**src/rtl/ps2_keymap_ctrl.sv**
```systemverilog
// ps2_keymap_ctrl: PS/2 scan-code sequencer keeping P1/P2 held-key bitmaps with watchdog and flush.
module ps2_keymap_ctrl #(
  parameter int SEQ_TIMEOUT = 62500,
  parameter int PAUSE_LEN   = 7
) (
  input  logic       clk,
  input  logic       rst_n,
  input  logic       byte_valid,
  input  logic [7:0] byte_data,
  output logic [4:0] p1keys,
  output logic [4:0] p2keys,
  output logic       key_event,
  output logic       seq_error,
  output logic [7:0] debug_leds
);
  localparam int TW = $clog2(SEQ_TIMEOUT);
  localparam int SW = $clog2(PAUSE_LEN + 1);
  typedef enum logic [2:0] {IDLE, EXT, BRK, EXT_BRK, SKIP} state_t;
  state_t r_state, w_state_nxt;
  logic [TW-1:0] r_timer, w_timer_nxt;
  logic [SW-1:0] r_skip, w_skip_nxt;
  logic [4:0] r_p1, r_p2, w_p1_nxt, w_p2_nxt, w_m1, w_m2;
  logic r_evt, r_err, w_err_nxt, w_ext, w_brk, w_flush;
  logic [7:0] r_leds;
  assign w_ext = (r_state == EXT) || (r_state == EXT_BRK);
  assign w_brk = (r_state == BRK) || (r_state == EXT_BRK);
  assign w_flush = (byte_data == 8'hAA) || (byte_data == 8'hFC) || (byte_data == 8'h00) || (byte_data == 8'hFF);
  // P1 keys ignore the E0 prefix as a mapping; P2 keys accept both forms
  assign w_m1 = w_ext ? 5'b0 : {byte_data == 8'h29, byte_data == 8'h23, byte_data == 8'h1C,
                                byte_data == 8'h1B, byte_data == 8'h1D};
  assign w_m2 = {byte_data == 8'h5A, byte_data == 8'h74, byte_data == 8'h6B,
                 byte_data == 8'h72, byte_data == 8'h75};
  always_comb begin
    w_state_nxt = r_state;
    w_timer_nxt = '0;
    w_skip_nxt  = r_skip;
    w_p1_nxt    = r_p1;
    w_p2_nxt    = r_p2;
    w_err_nxt   = 1'b0;
    if (byte_valid) begin
      if (w_flush) begin
        w_state_nxt = IDLE;
        w_skip_nxt  = '0;
        w_p1_nxt    = '0;
        w_p2_nxt    = '0;
        w_err_nxt   = byte_data != 8'hAA;
      end else if (r_state == SKIP) begin
        w_skip_nxt  = r_skip - 1'b1;
        w_state_nxt = (r_skip <= 1) ? IDLE : SKIP;
      end else if (r_state == IDLE && byte_data == 8'hE0) begin
        w_state_nxt = EXT;
      end else if (r_state == IDLE && byte_data == 8'hF0) begin
        w_state_nxt = BRK;
      end else if (r_state == IDLE && byte_data == 8'hE1) begin
        w_state_nxt = SKIP;
        w_skip_nxt  = SW'(PAUSE_LEN);
      end else if (r_state == EXT && byte_data == 8'hF0) begin
        w_state_nxt = EXT_BRK;
      end else begin
        w_state_nxt = IDLE;
        w_p1_nxt    = w_brk ? (r_p1 & ~w_m1) : (r_p1 | w_m1);
        w_p2_nxt    = w_brk ? (r_p2 & ~w_m2) : (r_p2 | w_m2);
      end
    end else if (r_state != IDLE) begin
      if (r_timer == TW'(SEQ_TIMEOUT - 1)) begin
        w_state_nxt = IDLE;
        w_skip_nxt  = '0;
        w_err_nxt   = 1'b1;
      end else begin
        w_timer_nxt = r_timer + 1'b1;
      end
    end
  end
  always_ff @(posedge clk or negedge rst_n) begin
    if (!rst_n) begin
      r_state <= IDLE;
      r_timer <= '0;
      r_skip  <= '0;
      r_p1    <= '0;
      r_p2    <= '0;
      r_evt   <= 1'b0;
      r_err   <= 1'b0;
      r_leds  <= '0;
    end else begin
      r_state <= w_state_nxt;
      r_timer <= w_timer_nxt;
      r_skip  <= w_skip_nxt;
      r_p1    <= w_p1_nxt;
      r_p2    <= w_p2_nxt;
      r_evt   <= (w_p1_nxt != r_p1) || (w_p2_nxt != r_p2);
      r_err   <= w_err_nxt;
      if (byte_valid) r_leds <= byte_data;
    end
  end
  assign p1keys     = r_p1;
  assign p2keys     = r_p2;
  assign key_event  = r_evt;
  assign seq_error  = r_err;
  assign debug_leds = r_leds;
endmodule

```
**config.mk**
```make
export PLATFORM = asap7
export DESIGN_NAME = ps2_keymap_ctrl
export DESIGN_NICKNAME = d
export VERILOG_FILES = /design/src/rtl/ps2_keymap_ctrl.sv
export SDC_FILE = /design/constraint.sdc
export NUM_CORES = 1
export LEC_CHECK = 0
export ABC_CLOCK_PERIOD_IN_PS = 430
export BUFFER_PORTS_ARGS = -buffer_cell BUFx2_ASAP7_75t_R
export CAP_MARGIN = 0
export CORE_MARGIN = 1
export CORE_UTILIZATION = 45
export CORNER = BC
export CTS_CLUSTER_SIZE = 40
export DETAILED_ROUTE_END_ITERATION = 12
export GPL_TIMING_DRIVEN = 1
export MAX_ROUTING_LAYER = M5
export PLACE_DENSITY = 0.68
export SYNTH_ARGS = -nofsm -noshare
export SYNTH_HDL_FRONTEND = slang
export SYNTH_SLANG_ARGS = --single-unit
```
**constraint.sdc**
```tcl
# times in ps, capacitances in fF
create_clock -name clk -period 430 [get_ports clk]
set_clock_uncertainty 15 [all_clocks]
set_input_delay 64.5 -clock clk [delete_from_list [all_inputs] [get_ports clk]]
set_output_delay 64.5 -clock clk [all_outputs]
set_load 2 [all_outputs]
```
==> results of run 1 <==
-- critical path, stage by stage, from the launching register on --
cell and delay [ps]:
DFFASRHQNx1 62, OR5x2 48, OR4x2 38, OR3x2 30
OR3x2 34, OR2x6 23, OAI21x1 8, OA211x2 21
-- Yosys cell counts --
cell type	n	area [sq um]
AND2x2	18	1.57
AND2x4	1	0.146
AND3x1	25	2.19
AND4x1	20	2.04
AND4x2	1	0.117
AND5x1	9	1.05
AO211x2	1	0.233
AO21x1	21	1.84
AO221x1	1	0.146
AO222x2	1	0.175
AO22x1	1	0.131
AO32x1	8	0.933
AOI211x1	1	0.175
AOI21x1	2	0.233
AOI22x1	1	0.146
BUFx2	10	0.729
BUFx3	2	0.175
DFFASRHQNx1	42	15.9
INVx1	41	1.79
NAND2x1	13	1.14
NOR2x1	6	0.525
OA211x2	6	0.700
OA21x2	8	0.816
OAI21x1	14	1.63
OR2x2	3	0.262
OR2x4	2	0.233
OR2x6	1	0.175
OR3x1	4	0.350
OR3x2	2	0.204
OR3x4	3	0.394
OR4x1	5	0.510
OR4x2	1	0.117
OR5x1	3	0.350
OR5x2	1	0.131
TIEHIx1	1	0.0437
XNOR2x2	1	0.160
XOR2x1	1	0.175
XOR2x2	1	0.160
-- worst paths after layout --
check | startpoint | to | slack (ps) | cells after the start
setup / recovery | r_timer[0]$_DFF_PN0_ | r_timer[14]$_DFF_PN0_ | 135 | 7
hold / removal | rst_n | debug_leds[6]$_DFFE_PN0P_ | 26 | 1
setup reg to reg | r_timer[0]$_DFF_PN0_ | r_timer[14]$_DFF_PN0_ | 135 | 7
hold reg to reg | r_skip[1]$_DFFE_PN0P_ | r_skip[1]$_DFFE_PN0P_ | 30 | 1
max in group asynchronous | rst_n | p1keys[2]$_DFF_PN0_ | 340 | 1
min in group clk | r_skip[1]$_DFFE_PN0P_ | r_skip[1]$_DFFE_PN0P_ | 30 | 1
-- area by class of cell --
type,instances,area [sq um],share of cell area (%)
tap,66,1.92,4.39
multi-input combinational,186,19.2,43.7
clock buffer,7,0.773,1.76
timing repair buffer,32,2.36,5.39
inverter,41,1.79,4.09
tie,42,1.84,4.19
clock inverter,1,0.0875,0.199
sequential,42,15.9,36.3
-- power by group through the flow --
stage | clock network (W) | registers (W) | logic (W)
6_report | 0.0000946 | 0.000103 | 0.0000539
5_1_grt | 0.0000995 | 0.000104 | 0.0000567
4_1_cts | 0.0000951 | 0.000103 | 0.0000538
3_5_place_dp | 0 | 0.000106 | 0.0000536
3_3_place_gp | 0 | 0.000106 | 0.0000536
2_1_floorplan | 0 | 0.000105 | 0.0000400
-- sequential cells by signal, summed over array words and instances (netlist names) --
signal / cells
p2keys: 5
p1keys: 5
key_event: 1
r_skip: 3
debug_leds: 8
r_timer: 16
seq_error: 1
r_state: 3
-- per-stage QoR --
stage / cell area, sq um / util (%) / cells
floorplan: 39.6 / - / 323
global placement: 43.0 / 52.9 / 409
detailed placement: 43.0 / 52.9 / 409
CTS: 43.9 / 53.9 / 417
global route: 43.9 / 53.9 / 417
finish: 43.9 / 53.9 / 417
-- cells by family (layout without fill, tap and decap cells) --
logic type	Yosys count	count (layout)	share of synthesized area, %
AND/OR/NAND/NOR	118	118	30.4
AO/OA/AOI/OAI	65	65	18.9
buffers and inverters	53	81	7.13
flip-flops	42	42	42.1
XOR/XNOR	3	3	1.31
other	1	42	0.116
-- metal layers --
layer / track usage (%) / wire length [um] / up-vias / share of wire [%]
M3: 15.7 / 384 / 145 / 51
M5: 1.75 / 15 / 0 / 2.0
M6: - / 0 / 0 / 0
M7: - / 0 / - / 0
M2: 17.0 / 288 / 1625 / 39
M4: 1.79 / 59 / 20 / 7.9
M1: - / - / 1106 / -
==> results.txt, run 1 <==
Power Density = 5740 nW/um^2
Synth Instances = 282
Clock transition at path regs = 30 ps
CTS Buffer Depth = 2
clock network power share = 37.6%
Worst EP required = 443 ps
Leakage = 21.5 nW
worst setup margin = 135 ps
CP endpoint kind = register
cts repair resizes = 0
commonest non-fill, non-tap cells in the layout = 42 x DFFASRHQNx1, 42 x TIEHIx1, 41 x INVx1
die area = 125 sq um
Placer Congestion = 0.639
Remaining DRCs = 0
Die Ht = 11.2 um
largest net degree at the start of global routing = 43
slew margin rel. = 56.7%
vias post-DR = 2,896
CTS tree = done
initial DRC count = 130
Max Cap Violations = 0
antenna-violating nets left = 0
Worst-Margin Slew = 139 ps
vias in the first global route = 2,608
wire length per cell = 1.79 um
clock latency on the worst-skew pair = 41 ps
filler cell count = 451
cell chosen for the clock root = BUFx2
share of power burned in registers = 41.0%
Core Footprint = 81.3 sq um
total congestion overflow = 0
Setup Slack @ Placement = 104 ps
final setup violation count = 0
clock sink total = 42
vias per cell = 6.94
mapped cell area = 37.8 sq um
GR Util All Layers = 9.72%
Sw Ratio = 35.1%
synthesized area per cell = 0.134 sq um
Worst VDD drop = 1.36 mV
post-route setup TNS = 0 ps
Synth cell types = 38
Hold Crit Class = primary input to async pin
warnings from Yosys = 1
Max Freq = 3390 MHz
Tmin final = 295 ps
Top Ports = 31
sequential share of the synthesized area = 42.1%
cts hold-fix bufs = 0
diode count = 0
WS Path Type = register to register
Die Wd = 11.2 um
# rows = 33
CP Launch Type = register
Crit path arrival time = 307 ps
WL final = 748 um
global-route wire length before repair = 1210 um
Logic pwr share = 21.4%
RSZ-0062 raised after global routing = no
overall power = 0.000252 W
Yosys reg bits = 42
Post-CTS Setup Inserts = 0
CTS buffer count = 5
Cell Int Power = 0.000163 W
nets = 361
Switch Pwr = 0.0000884 W
fin. max-slew vios = 0
crit share post-route = 68.5%
Worst Path Max Fanout = 6
dpl hpwl = 540 um
Final Hold Fails = 0
run status = completed
hold_ws = 26.4 ps
Initial Util = 46.5%
proportion of layout cells with a drive suffix above 1 = 25.9%
Syn-to-layout area delta = 16.0%
port bufs = 30
DRT Pass-1 Iters = 4
H-tree levels = 2
(Power assumes the default switching activity.)
==> inputs of run 2 (changes only) <==
--- a/config.mk
+++ b/config.mk
@@ -5,7 +5,7 @@
 export SDC_FILE = /design/constraint.sdc
 export NUM_CORES = 1
 export LEC_CHECK = 0
-export ABC_CLOCK_PERIOD_IN_PS = 430
+export ABC_CLOCK_PERIOD_IN_PS = 240
 export BUFFER_PORTS_ARGS = -buffer_cell BUFx2_ASAP7_75t_R
 export CAP_MARGIN = 0
 export CORE_MARGIN = 1
@@ -15,7 +15,7 @@
 export DETAILED_ROUTE_END_ITERATION = 12
 export GPL_TIMING_DRIVEN = 1
 export MAX_ROUTING_LAYER = M5
-export PLACE_DENSITY = 0.68
+export PLACE_DENSITY = 0.7
 export SYNTH_ARGS = -nofsm -noshare
 export SYNTH_HDL_FRONTEND = slang
 export SYNTH_SLANG_ARGS = --single-unit
==> constraint.sdc (replaced) <==
# times in ps, capacitances in fF
create_clock -name clk -period 240 [get_ports clk]
set_clock_uncertainty 15 [all_clocks]
set_input_delay 36 -clock clk [delete_from_list [all_inputs] [get_ports clk]]
set_output_delay 36 -clock clk [all_outputs]
set_load 2 [all_outputs]
==> results.txt, run 2 (same netlist as run 1, synthesis figures left out) <==
Initial Util = 46.5% (unchanged)
clock sink total = 42 (unchanged)
antenna-violating nets left = 0 (unchanged)
largest net degree at the start of global routing = 43 (unchanged)
Max Freq = 3990 MHz (was 3390 MHz)
Core Footprint = 81.3 sq um (unchanged)
clock network power share = 35.8% (was 37.6%)
H-tree levels = 2 (unchanged)
port bufs = 30 (unchanged)
global-route wire length before repair = 1300 um (was 1210 um)
Worst EP required = 253 ps (was 443 ps)
initial DRC count = 86 (was 130)
Placer Congestion = 0.711 (was 0.639)
diode count = 0 (unchanged)
worst setup margin = -10.5 ps (was 135 ps)
die area = 125 sq um (unchanged)
run status = finished with violations (was completed)
cell chosen for the clock root = BUFx2 (unchanged)
proportion of layout cells with a drive suffix above 1 = 37.9% (was 25.9%)
final setup violation count = 4 (was 0)
area taken by multi-input logic gates = 19.9 sq um (was 19.2 sq um)
fin. max-slew vios = 0 (unchanged)
Leakage = 28.3 nW (was 21.5 nW)
Syn-to-layout area delta = 31.9% (was 16.0%)
CP endpoint kind = register (unchanged)
Top Ports = 31 (unchanged)
Finished Core Util = 61.4% (was 53.9%)
wire length per cell = 1.65 um (was 1.79 um)
Tmin final = 250 ps (was 295 ps)
Remaining DRCs = 0 (unchanged)
number of flip-flops under the largest register name = 16 (unchanged)
Die Ht = 11.2 um (unchanged)
largest reg by FF count = r_timer (unchanged)
total congestion overflow = 0 (unchanged)
Worst Path Max Fanout = 4 (was 6)
vias in the first global route = 2,855 (was 2,608)
post-route setup TNS = -24.6 ps (was 0 ps)
Max Cap Violations = 0 (unchanged)
WL final = 782 um (was 748 um)
Seq. cell area = 15.9 sq um (unchanged)
most common cell after layout, fill and taps aside = BUFx3
filler cell count = 449 (was 451)
failing checks = negative hold slack, negative setup slack
hold_ws = -1.38 ps (was 26.4 ps)
Die Wd = 11.2 um (unchanged)
slew margin rel. = 55.7% (was 56.7%)
GR Util All Layers = 10.2% (was 9.72%)
nets = 419 (was 361)
CP Launch Type = register (unchanged)
vias post-DR = 3,154 (was 2,896)
Crit path arrival time = 263 ps (was 307 ps)
CTS Buffer Depth = 2 (unchanged)
share of power burned in registers = 39.2% (was 41.0%)
clock latency on the worst-skew pair = 41 ps (about the same)
Power Density = 9420 nW/um^2 (was 5740 nW/um^2)
vias per cell = 6.64 (was 6.94)
# rows = 33 (unchanged)
Clock transition at path regs = 30 ps (about the same)
Worst VDD drop = 3.49 mV (was 1.36 mV)
CTS tree = done (unchanged)
Worst-Margin Slew = 142 ps (was 139 ps)
R2R cell count = 7 (unchanged)
Switch Pwr = 0.000163 W (was 0.0000884 W)
WS Path Type = register to register (unchanged)
Logic pwr share = 25.1% (was 21.4%)
Final Hold Fails = 2 (was 0)
commonest non-fill, non-tap cells in the layout = 57 x BUFx3, 42 x DFFASRHQNx1, 42 x TIEHIx1 (was 42 x DFFASRHQNx1, 42 x TIEHIx1, 41 x INVx1)
crit share post-route = 104% (was 68.5%)
Cell Int Power = 0.000307 W (was 0.000163 W)
CTS buffer count = 5 (unchanged)
Hold Crit Class = primary input to async pin (unchanged)
RSZ-0062 raised after global routing = yes (was no)
DRT Pass-1 Iters = 4 (unchanged)
Sw Ratio = 34.6% (was 35.1%)
dpl hpwl = 598 um (was 540 um)
[run 2: final timing paths]
kind                                       start                   endpoint  slack, ps
max                         r_timer[3]$_DFF_PN0_      r_timer[14]$_DFF_PN0_        -10
max reg2reg                 r_timer[3]$_DFF_PN0_      r_timer[14]$_DFF_PN0_        -10
min reg2reg                r_skip[1]$_DFFE_PN0P_      r_skip[1]$_DFFE_PN0P_         31
min in group clk                    byte_data[5]  debug_leds[5]$_DFFE_PN0P_          6
min                                        rst_n       r_timer[8]$_DFF_PN0_         -1
max in group asynchronous                  rst_n        p1keys[1]$_DFF_PN0_        176
[run 2: cell type report]
cell class,count,area share (%)
clock buffers,7,1.55
inverters,41,3.62
well taps,66,3.86
repair buffers,90,15.3
flip-flops and latches,42,31.9
tie cells,42,3.68
clock inverters,1,0.175
multi-input cells,186,39.9
[run 2: critical path, cell delays in order (launching register included)]
cell and delay, ps:
DFFASRHQNx1 48, OR5x2 41, OR4x2 30, OR3x2 25, OR3x2 28, OR2x6 22, OAI21x1 8, OA211x2 20
[run 2: per-layer routing]
| metal | vias to the layer above | global-route usage, % | wire [um] |
|---|---|---|---|
| M1 | 1222 | - | - |
| M2 | 1766 | 18.3 | 315 |
| M3 | 146 | 16.3 | 396 |
| M4 | 20 | 1.88 | 51 |
| M5 | 0 | 1.72 | 18 |
| M6 | 0 | - | 0 |
| M7 | - | - | 0 |
[run 2: power by group through the flow]
stage / registers, W / logic, W / clock network (W)
floorplan: 0.000189 / 0.0000731 / 0
global placement: 0.000189 / 0.000115 / 0
detailed placement: 0.000190 / 0.000116 / 0
CTS: 0.000184 / 0.000117 / 0.000171
global route: 0.000185 / 0.000123 / 0.000177
finish: 0.000184 / 0.000118 / 0.000168
[run 2: through the flow]
step                      cells  cell area, sq um  worst slack, ps  hold WS (ps)  power (W)
after floorplan             323              39.9            -35.9          4.10   0.000262
after global placement      463              48.1            -10.4          29.5   0.000305
after detailed placement    463              48.1            -13.0          29.9   0.000305
after CTS                   475              49.8            -10.7          2.74   0.000472
after global routing        475              49.9            -13.6          3.54   0.000485
final                       475              49.9            -10.5         -1.38   0.000470
[run 2: repair_timing]
item / in CTS / in global routing
gates resized for setup: 4 / 1
hold buffers: 0 / 0
pin swaps: 9 / 3
setup buffers: 4 / 0
setup endpoints to repair: 4 / 7
==> inputs of run 3 (changes only) <==
--- a/config.mk
+++ b/config.mk
@@ -7,15 +7,14 @@
 export LEC_CHECK = 0
 export ABC_CLOCK_PERIOD_IN_PS = 240
 export BUFFER_PORTS_ARGS = -buffer_cell BUFx2_ASAP7_75t_R
-export CAP_MARGIN = 0
 export CORE_MARGIN = 1
-export CORE_UTILIZATION = 45
+export CORE_UTILIZATION = 49
 export CORNER = BC
 export CTS_CLUSTER_SIZE = 40
 export DETAILED_ROUTE_END_ITERATION = 12
 export GPL_TIMING_DRIVEN = 1
 export MAX_ROUTING_LAYER = M5
-export PLACE_DENSITY = 0.7
+export PLACE_DENSITY = 0.75
 export SYNTH_ARGS = -nofsm -noshare
 export SYNTH_HDL_FRONTEND = slang
 export SYNTH_SLANG_ARGS = --single-unit
==> results.txt, run 3 (same netlist as run 1, synthesis figures left out) <==
Syn-to-layout area delta = 31.0% (was 31.9%)
# rows = 32 (was 33)
final non-filler cell total = 477 (was 475)
area taken by multi-input logic gates = 19.4 sq um (was 19.9 sq um)
CTS tree = done (unchanged)
diode count = 0 (unchanged)
clock network power share = 30.8% (was 35.8%)
filler cell count = 413 (was 449)
Tmin final = 251 ps (was 250 ps)
worst r2r dst = r_timer[14]$_DFF_PN0_ (unchanged)
clock sink total = 42 (unchanged)
fin. max-slew vios = 0 (unchanged)
global-route wire length before repair = 1350 um (was 1300 um)
cts hold-fix bufs = 0 (unchanged)
die area = 116 sq um (was 125 sq um)
Sw Ratio = 36.1% (was 34.6%)
worst setup margin = -10.8 ps (was -10.5 ps)
Final Hold Fails = 0 (was 2)
Placer Congestion = 0.670 (was 0.711)
R2R cell count = 7 (unchanged)
Switch Pwr = 0.000158 W (was 0.000163 W)
failing checks = negative setup slack (was negative hold slack, negative setup slack)
crit share post-route = 104% (about the same)
Power Density = 8830 nW/um^2 (was 9420 nW/um^2)
nets = 424 (was 419)
Hold Crit Class = primary input to async pin (unchanged)
Logic pwr share = 27.0% (was 25.1%)
largest reg by FF count = r_timer (unchanged)
number of flip-flops under the largest register name = 16 (unchanged)
Initial Util = 50.0% (was 46.5%)
cell chosen for the clock root = BUFx2 (unchanged)
Remaining DRCs = 0 (unchanged)
proportion of layout cells with a drive suffix above 1 = 37.8% (was 37.9%)
Worst EP required = 251 ps (was 253 ps)
dpl hpwl = 622 um (was 598 um)
H-tree levels = 2 (unchanged)
port bufs = 30 (unchanged)
GR Util All Layers = 11.6% (was 10.2%)
antenna-violating nets left = 0 (unchanged)
share of power burned in registers = 42.2% (was 39.2%)
run status = finished with violations (unchanged)
Worst Path Max Fanout = 4 (unchanged)
wire length per cell = 1.68 um (was 1.65 um)
final setup violation count = 4 (unchanged)
commonest non-fill, non-tap cells in the layout = 61 x BUFx3, 42 x DFFASRHQNx1, 42 x TIEHIx1 (was 57 x BUFx3, 42 x DFFASRHQNx1, 42 x TIEHIx1)
Core Footprint = 75.6 sq um (was 81.3 sq um)
WL final = 802 um (was 782 um)
most common cell after layout, fill and taps aside = BUFx3 (unchanged)
overall power = 0.000437 W (was 0.000470 W)
Die Ht = 10.8 um (was 11.2 um)
Finished Core Util = 65.6% (was 61.4%)
Worst VDD drop = 2.26 mV (was 3.49 mV)
vias post-DR = 3,139 (was 3,154)
slew margin rel. = 58.7% (was 55.7%)
CP endpoint kind = register (unchanged)
Leakage = 28.6 nW (was 28.3 nW)
Clock transition at path regs = 29 ps (was 30 ps)
Worst-Margin Slew = 132 ps (was 142 ps)
Die Wd = 10.8 um (was 11.2 um)
hold_ws = 1.61 ps (was -1.38 ps)
Seq. cell area = 15.9 sq um (unchanged)
Top Ports = 31 (unchanged)
vias in the first global route = 2,962 (was 2,855)
Crit path arrival time = 262 ps (was 263 ps)
Cell Int Power = 0.000280 W (was 0.000307 W)
Max Cap Violations = 0 (unchanged)
Worst R2R Setup Slack = -11 ps (was -10 ps)
RSZ-0062 raised after global routing = yes (unchanged)
largest net degree at the start of global routing = 43 (unchanged)
Max Freq = 3990 MHz (about the same)
clock latency on the worst-skew pair = 40 ps (was 41 ps)
initial DRC count = 76 (was 86)
CP Launch Type = register (unchanged)
CTS Buffer Depth = 2 (unchanged)
CTS buffer count = 5 (unchanged)
reg2reg start = r_timer[4]$_DFF_PN0_ (was r_timer[3]$_DFF_PN0_)
WS Path Type = register to register (unchanged)
vias per cell = 6.58 (was 6.64)
dpl cells = 465 (was 463)
DRT Pass-1 Iters = 4 (unchanged)
total congestion overflow = 0 (unchanged)
==> run 3: cell types whose count changed in the layout (fill, tap and decap cells not counted), sizes merged <==
cell / delta
BUF: +4
==> run 3: how the worst max path moves through the flow <==
stage	start	end	slack [ps]	cells past startpoint
after floorplan	r_timer[0]$_DFF_PN0_	r_timer[14]$_DFF_PN0_	-36	7
after global placement	byte_data[3]	key_event$_DFF_PN0_	-9	9
after detailed placement	byte_data[3]	key_event$_DFF_PN0_	-13	9
after CTS	r_timer[4]$_DFF_PN0_	r_timer[14]$_DFF_PN0_	-11	7
after global routing	r_timer[4]$_DFF_PN0_	r_timer[14]$_DFF_PN0_	-15	7
final	r_timer[4]$_DFF_PN0_	r_timer[14]$_DFF_PN0_	-11	7
==> run 3: final cells by class <==
class,instances,share of cell area [%]
clock inverters,1,0.147
repair buffers,95,16.4
inverters,41,3.65
tie cells,42,3.71
well taps,64,3.77
multi-input cells,186,39.2
clock buffers,6,1.09
flip-flops and latches,42,32.1
==> run 3: power groups by stage <==
stage / logic [W] / registers, W / clock network, W
6_report: 0.000118 / 0.000184 / 0.000135
5_1_grt: 0.000124 / 0.000185 / 0.000143
4_1_cts: 0.000117 / 0.000184 / 0.000137
3_5_place_dp: 0.000117 / 0.000190 / 0
3_3_place_gp: 0.000115 / 0.000190 / 0
2_1_floorplan: 0.0000731 / 0.000189 / 0
==> run 3: routing by layer <==
metal	wire length, um	GRT usage, %	up-vias
M6	0	-	0
M5	23	2.19	0
M7	0	-	-
M2	293	18.9	1727
M4	54	1.89	28
M1	-	-	1231
M3	430	20.1	153
==> run 3: what timing repair did <==
item | in CTS | in global routing
endpoints found under the hold margin | 0 | 0
endpoints found under the setup margin | 5 | 7
setup buffers | 2 | 3
pin swaps | 3 | 4
resized for setup | 1 | 1
==> run 3: critical path, cell delays in order, from the launching register on <==
cell	delay [ps]
DFFASRHQNx1	47
OR5x2	41
OR4x2	30
OR3x2	25
OR3x2	28
OR2x6	21
OAI21x1	8
OA211x2	20
==> run 3: per-stage QoR <==
stage | worst slack, ps | instance area, sq um | setup TNS, ps
global route | -15.2 | 49.6 | -44.9
detailed placement | -13.0 | 48.4 | -26.4
floorplan | -35.9 | 39.9 | -110
CTS | -10.9 | 49.2 | -28.1
finish | -10.8 | 49.6 | -28.0
global placement | -9.46 | 48.4 | -18.8
